### src/rtl/regfile_pkg.sv
// Shared defaults and types for the one-hot-write register file.
// The highest register index is the hardwired zero register.
package regfile_pkg;

  localparam int NUM_REGS = 32;
  localparam int DATA_W   = 64;
  localparam int ADDR_W   = $clog2(NUM_REGS);
  localparam int ZERO_REG = NUM_REGS - 1;

  typedef logic [DATA_W-1:0] data_t;

endpackage

### src/rtl/regfile_onehot_wr_if.sv
// Write/read bus of the register file: decoded write enables, write data,
// two read ports and the sticky malformed-enable flag.
interface regfile_onehot_wr_if
  import regfile_pkg::*;
#(
  parameter int NUM_REGS = regfile_pkg::NUM_REGS,
  parameter int DATA_W   = regfile_pkg::DATA_W,
  parameter int ADDR_W   = regfile_pkg::ADDR_W
);

  logic [NUM_REGS-1:0] wr_onehot;
  logic [DATA_W-1:0]   wr_data;
  logic [ADDR_W-1:0]   rd_addr1;
  logic [ADDR_W-1:0]   rd_addr2;
  logic [DATA_W-1:0]   rd_data1;
  logic [DATA_W-1:0]   rd_data2;
  logic                onehot_err;

  modport master (
    output wr_onehot, wr_data, rd_addr1, rd_addr2,
    input  rd_data1, rd_data2, onehot_err
  );

  modport slave (
    input  wr_onehot, wr_data, rd_addr1, rd_addr2,
    output rd_data1, rd_data2, onehot_err
  );

endinterface

### src/rtl/regfile_onehot_wr_reg_word.sv
// reg_word: one register of the file, loaded when en is high,
// cleared asynchronously by an active-high reset.
module reg_word #(
  parameter int DATA_W = 64
) (
  input  logic              clk,
  input  logic              reset,
  input  logic              en,
  input  logic [DATA_W-1:0] d,
  output logic [DATA_W-1:0] q
);

  logic [DATA_W-1:0] q_r;

  // Storage flop with load enable.
  always_ff @(posedge clk or posedge reset) begin
    if (reset) begin
      q_r <= '0;
    end else if (en) begin
      q_r <= d;
    end
  end

  assign q = q_r;

endmodule

### src/rtl/regfile_onehot_wr.sv
// Register file written through a one-hot enable vector, with two
// combinational read ports. Optional write-through bypass: REGFILE_BYPASS_EN.
module regfile_onehot_wr
  import regfile_pkg::*;
#(
  parameter int NUM_REGS = regfile_pkg::NUM_REGS,
  parameter int DATA_W   = regfile_pkg::DATA_W,
  parameter int ADDR_W   = regfile_pkg::ADDR_W
) (
  input  logic               clk,
  input  logic               reset,
  regfile_onehot_wr_if.slave bus
);

  localparam int ZERO_IDX = NUM_REGS - 1;
  localparam logic [ADDR_W:0] ZERO_ADDR = ZERO_IDX[ADDR_W:0];

  logic [NUM_REGS-1:0]             onehot_m1_s;
  logic                            multi_s;
  logic                            single_s;
  logic [NUM_REGS-1:0]             wr_en_s;
  logic [NUM_REGS-1:0][DATA_W-1:0] regs_s;
  logic                            err_r;
  logic [DATA_W-1:0]               rd_data1_s;
  logic [DATA_W-1:0]               rd_data2_s;

  // v & (v-1) is nonzero exactly when two or more bits are set.
  assign onehot_m1_s = bus.wr_onehot - {{(NUM_REGS-1){1'b0}}, 1'b1};
  assign multi_s     = |(bus.wr_onehot & onehot_m1_s);
  assign single_s    = (|bus.wr_onehot) & ~multi_s;
  assign wr_en_s     = bus.wr_onehot & {NUM_REGS{~multi_s}};

  for (genvar i = 0; i < NUM_REGS - 1; i++) begin : g_word
    reg_word #(.DATA_W(DATA_W)) u_word (
      .clk   (clk),
      .reset (reset),
      .en    (wr_en_s[i]),
      .d     (bus.wr_data),
      .q     (regs_s[i])
    );
  end

  assign regs_s[ZERO_IDX] = '0;

  // Sticky flag for a malformed enable vector; only reset clears it.
  always_ff @(posedge clk or posedge reset) begin
    if (reset) begin
      err_r <= 1'b0;
    end else if (multi_s) begin
      err_r <= 1'b1;
    end
  end

  // Read muxes; the zero register and out-of-range indices read as zero.
  always_comb begin
    rd_data1_s = '0;
    rd_data2_s = '0;
    if ({1'b0, bus.rd_addr1} < ZERO_ADDR) begin
`ifdef REGFILE_BYPASS_EN
      if (single_s && bus.wr_onehot[bus.rd_addr1]) begin
        rd_data1_s = bus.wr_data;
      end else begin
        rd_data1_s = regs_s[bus.rd_addr1];
      end
`else
      rd_data1_s = regs_s[bus.rd_addr1];
`endif
    end else begin
      rd_data1_s = '0;
    end
    if ({1'b0, bus.rd_addr2} < ZERO_ADDR) begin
`ifdef REGFILE_BYPASS_EN
      if (single_s && bus.wr_onehot[bus.rd_addr2]) begin
        rd_data2_s = bus.wr_data;
      end else begin
        rd_data2_s = regs_s[bus.rd_addr2];
      end
`else
      rd_data2_s = regs_s[bus.rd_addr2];
`endif
    end else begin
      rd_data2_s = '0;
    end
  end

  assign bus.rd_data1   = rd_data1_s;
  assign bus.rd_data2   = rd_data2_s;
  assign bus.onehot_err = err_r;

endmodule

### src/flat_wrapper.sv
// flat-port wrapper written by rule: the top's interface ports become plain ports
module regfile_onehot_wr_flat import regfile_pkg::*;
#(
  parameter int NUM_REGS = regfile_pkg::NUM_REGS,
  parameter int DATA_W   = regfile_pkg::DATA_W,
  parameter int ADDR_W   = regfile_pkg::ADDR_W
)
  (clk, reset, bus_wr_onehot, bus_wr_data, bus_rd_addr1, bus_rd_addr2, bus_rd_data1, bus_rd_data2, bus_onehot_err);
  regfile_onehot_wr_if #(.NUM_REGS(NUM_REGS), .DATA_W(DATA_W), .ADDR_W(ADDR_W)) bus_i ();
  input  logic clk;
  input  logic reset;
  input wire logic [$bits(bus_i.wr_onehot)-1:0] bus_wr_onehot;
  input wire logic [$bits(bus_i.wr_data)-1:0] bus_wr_data;
  input wire logic [$bits(bus_i.rd_addr1)-1:0] bus_rd_addr1;
  input wire logic [$bits(bus_i.rd_addr2)-1:0] bus_rd_addr2;
  output wire logic [$bits(bus_i.rd_data1)-1:0] bus_rd_data1;
  output wire logic [$bits(bus_i.rd_data2)-1:0] bus_rd_data2;
  output wire logic [$bits(bus_i.onehot_err)-1:0] bus_onehot_err;
  assign bus_i.wr_onehot = bus_wr_onehot;
  assign bus_i.wr_data = bus_wr_data;
  assign bus_i.rd_addr1 = bus_rd_addr1;
  assign bus_i.rd_addr2 = bus_rd_addr2;
  assign bus_rd_data1 = bus_i.rd_data1;
  assign bus_rd_data2 = bus_i.rd_data2;
  assign bus_onehot_err = bus_i.onehot_err;
  regfile_onehot_wr #(.NUM_REGS(NUM_REGS), .DATA_W(DATA_W), .ADDR_W(ADDR_W)) u_core (.clk(clk), .reset(reset), .bus(bus_i));
endmodule
### config.mk
export PLATFORM = asap7
export DESIGN_NAME = regfile_onehot_wr_flat
export DESIGN_NICKNAME = d
export VERILOG_FILES = /design/src/rtl/regfile_pkg.sv /design/src/rtl/regfile_onehot_wr_if.sv /design/src/rtl/regfile_onehot_wr_reg_word.sv /design/src/rtl/regfile_onehot_wr.sv /design/src/flat_wrapper.sv
export SDC_FILE = /design/constraint.sdc
export NUM_CORES = 2
export LEC_CHECK = 0
export BUFFER_PORTS_ARGS = -buffer_cell BUFx2_ASAP7_75t_R
export CAP_MARGIN = 30
export CELL_PAD_IN_SITES_DETAIL_PLACEMENT = 1
export CELL_PAD_IN_SITES_GLOBAL_PLACEMENT = 1
export CORE_MARGIN = 2.5
export CORE_UTILIZATION = 45
export CORNER = TC
export CTS_CLUSTER_DIAMETER = 15
export DETAILED_ROUTE_END_ITERATION = 7
export PLACE_DENSITY = 0.74
export SYNTH_ARGS = -nofsm -noshare
export SYNTH_HDL_FRONTEND = slang
export SYNTH_HIERARCHICAL = 1
export SYNTH_MINIMUM_KEEP_SIZE = 0
export SYNTH_SLANG_ARGS = --single-unit
### constraint.sdc
# times in ps, capacitances in fF
create_clock -name clk -period 472 [get_ports clk]
set_clock_uncertainty 20 [all_clocks]
set_input_delay 23.6 -clock clk [delete_from_list [all_inputs] [get_ports clk]]
set_output_delay 23.6 -clock clk [all_outputs]
set_load 2 [all_outputs]
==> flow_metrics.env <==
export IMPL_synth_area_leaders="DFFASRHQNx1, NAND2x1, OA211x2"
export IMPL_nets=20636
export IMPL_drive_above_1_share_pct=33.6
export IMPL_synth_seq_cells=1985
export IMPL_max_stage_delay_ps=84
export IMPL_fmax_mhz=2040
export IMPL_viasPerCell=8.14
export IMPL_row_count=248
export IMPL_grt_usage_pct=16.2
export IMPL_dr_total_vias=173917
export IMPL_run_status="complete, but fails checks"
export IMPL_cp_slowest_cell="OA211x2"
export IMPL_die_area_um2=5240
export IMPL_drc_errors=0
export IMPL_multi_input_area_um2=970
export IMPL_cts_htree_levels=3
export IMPL_critPathRequiredTime_ps=428
export IMPL_synthCells=17857
export IMPL_ys_types=30
export IMPL_cts_buffers=124
export IMPL_start_util_pct=45.3
export IMPL_worstHoldEndpoint="u_core/g_word[15].u_word/q[5]$_DFFE_PP0P_"
export IMPL_n_fill_cell=33455
export IMPL_yosysSeqAreaShare_pct=36.8
export IMPL_synthDominantCellAreaShare_pct=36.8
export IMPL_grt_pass1_wl_um=101000
export IMPL_wl_per_cell_um=3.44
export IMPL_maxCapViolCount=0
export IMPL_report_final_setup_viol=47
export IMPL_r2r_start="u_core/bus.onehot_err$_DFFE_PP0P_"
export IMPL_cts_tree="built"
export IMPL_drt_first_pass_iters=4
export IMPL_grt_overflow=0
export IMPL_power_per_cell_area_nw_per_um2=4280
export IMPL_clkTransAtPathRegs_ps=17
export IMPL_drt_total_wl_um=73400
export IMPL_synth_most_common_cell="INVx1"
export IMPL_worstPathCellList="BUFx8 -> BUFx12f -> OA211x2 -> OR3x1 -> OA211x2 -> OR3x1 -> NAND2x1 -> BUFx3"
export IMPL_crit_type="in2out"
export IMPL_gp_congestion=0.618
export IMPL_synth_flop_cell="DFFASRHQNx1"
export IMPL_grt_pass1_vias=149407
export IMPL_ant_nets=0
export IMPL_n_antenna_cell=0
export IMPL_route_m4_wl_um=11000
export IMPL_maxSlewViolCount=0
export IMPL_critPathArrivalTime_ps=447
export IMPL_die_h_um=72.4
export IMPL_whs_path_depth=7
export IMPL_io_buffers=236
export IMPL_preCtsSetupSlack_ps=-43.4
export IMPL_cp_startpoint="bus_rd_addr2[1]"
export IMPL_setup_ws_ps=-18.9
export IMPL_ys_warn_count=64
export IMPL_die_x_um=72.4
export IMPL_clk_path_buf_depth=4
export IMPL_regArea_um2=752
export IMPL_yosysTopAreaCell="DFFASRHQNx1"
export IMPL_worstPathMaxFanout=60
export IMPL_clockRootBuffer="BUFx16f"
export IMPL_drt_iter0_drc=4043
export IMPL_synthArstFlopShare_pct=100
export IMPL_worstSkewPairLatency_ps=136
export IMPL_grt_max_degree=85
export IMPL_hold_class="in2reg"
export IMPL_routed_wl_m3_um=36100
export IMPL_core_um2=4510
export IMPL_worst_slew_pin_slew_ps=286
export IMPL_timing_rr_end="u_core/bus.onehot_err$_DFFE_PP0P_"
export IMPL_area_delta_synth_final_pct=12.8
export IMPL_hpwl_um=50600
export IMPL_hold_violations=0
export IMPL_cp_end_kind="output pin"
export IMPL_highest_signal_layer="M7"
export IMPL_r2r_cells=4
export IMPL_avgSynthCellArea_um2=0.114
export IMPL_rsz0062_at_grt="yes"
export IMPL_period_minus_slack_ps=491
export IMPL_wl_m2_um=24500
export IMPL_slew_headroom_pct=10.7
export IMPL_hold_worst_slack_ps=26.3
export IMPL_fin_util_pct=51.1
export IMPL_violations="negative setup slack"
export IMPL_period_share_pct=104
export IMPL_synth_common_cells="INVx1, NAND2x1, OA21x2"
export IMPL_worstSetupStartpointType="input pin"
export IMPL_hp_start="bus_wr_data[5]"
export IMPL_rrSetupSlack_ps=262
export IMPL_io_pins=237
export IMPL_ir_drop_uv=4650
export IMPL_leakage_nw=2000
export IMPL_netlist_area_um2=2040
export IMPL_cts_sinks=1985
[cell type report]
type / instances / share of cell area [%]
sequential: 1985 / 32.7
clock inverter: 42 / 0.196
tie: 1985 / 3.77
tap: 746 / 0.945
inverter: 4715 / 9.21
clock buffer: 183 / 2.71
timing repair buffer: 1886 / 8.40
multi-input combinational: 9831 / 42.1
[logic make-up after synthesis]
group | after synthesis | share of synthesized area (%)
simple gates | 4882 | 21.1
flops | 1985 | 36.8
other cells | 32 | 0.0685
compound gates | 4947 | 26.3
fa+ha+maj | 2 | 0.0128
buf+inv | 6009 | 15.7
[where the power goes]
group	total, W	switching (W)	internal (W)
Combinational	0.00210	0.00133	0.000769
Clock	0.00497	0.00200	0.00298
Sequential	0.00279	0.0000132	0.00278
[worst max-delay path, delay by kind of cell]
kind                   cells  cell delay, ps
AO/OA/AOI/OAI              2             122
buffers and inverters      3             102
AND/OR/NAND/NOR            3             101
[cells in the final DEF (no fill, tap or decap), types with 3 or more instances in the layout]
cell         instances
OAI21x1            387
BUFx16f             13
NAND2x2             39
OR2x2               13
INVx2              278
INVx8                5
INVx4               38
AOI22x1            131
INVx3               25
BUFx24             124
BUFx8               29
BUFx12f              5
BUFx6f             501
INVx5                8
OR3x1              780
OR4x1               15
AND5x1              19
NAND2x1           3481
DFFASRHQNx1       1985
INVx1             4396
BUFx10              49
BUFx3              656
OA211x2           1921
AO21x1             517
AND2x2             515
AND3x1               3
TIEHIx1           1985
AND5x2              10
BUFx2              689
INVx6                4
OA21x2            1987
[per-layer routing]
layer / global-route usage (%) / vias up
M1: - / 58904
M2: 37.0 / 100209
M3: 33.9 / 13805
M4: 5.17 / 953
M5: 2.47 / 38
M6: 0.173 / 8
M7: 0 / -
[repair_timing]
| action | 4_1_cts | 5_1_grt |
|---|---|---|
| hold buffers | 572 | 0 |
| setup buffers | 82 | 36 |
| endpoints found under the hold margin | 2755 | 0 |
| pin swaps | 399 | 136 |
| gates resized for setup | 433 | 83 |
| cloned | 0 | 4 |
| setup endpoints to repair | 128 | 114 |
[flip-flops by register name (all words and copies together) (netlist names)]
signal                  count
u_core/g_word.u_word/q   1984
u_core/bus.onehot_err       1
[how the worst max path moves through the flow]
stage,endpoint,slack (ps),cells past startpoint
final,bus_rd_data2[20],-19,8
after global routing,bus_rd_data1[30],-33,8
after CTS,bus_rd_data2[33],-45,9
after detailed placement,u_core/g_word[26].u_word/q[18]$_DFFE_PP0P_,-43,12
after global placement,u_core/g_word[26].u_word/q[22]$_DFFE_PP0P_,-42,12
after floorplan,u_core/g_word[19].u_word/q[0]$_DFFE_PP0P_,39,11
[stage by stage]
stage / setup TNS (ps) / area (µm²) / total power (W) / instances
CTS: -2298 / 2300 / 0.00980 / 21333
floorplan: 0 / 2130 / 0.00424 / 19810
global route: -1153 / 2300 / 0.0101 / 21373
detailed placement: -27196 / 2170 / 0.00481 / 20454
global placement: -22678 / 2170 / 0.00480 / 20454
finish: -317 / 2300 / 0.00986 / 21373
Note: power is estimated with default switching activity, not from simulation.
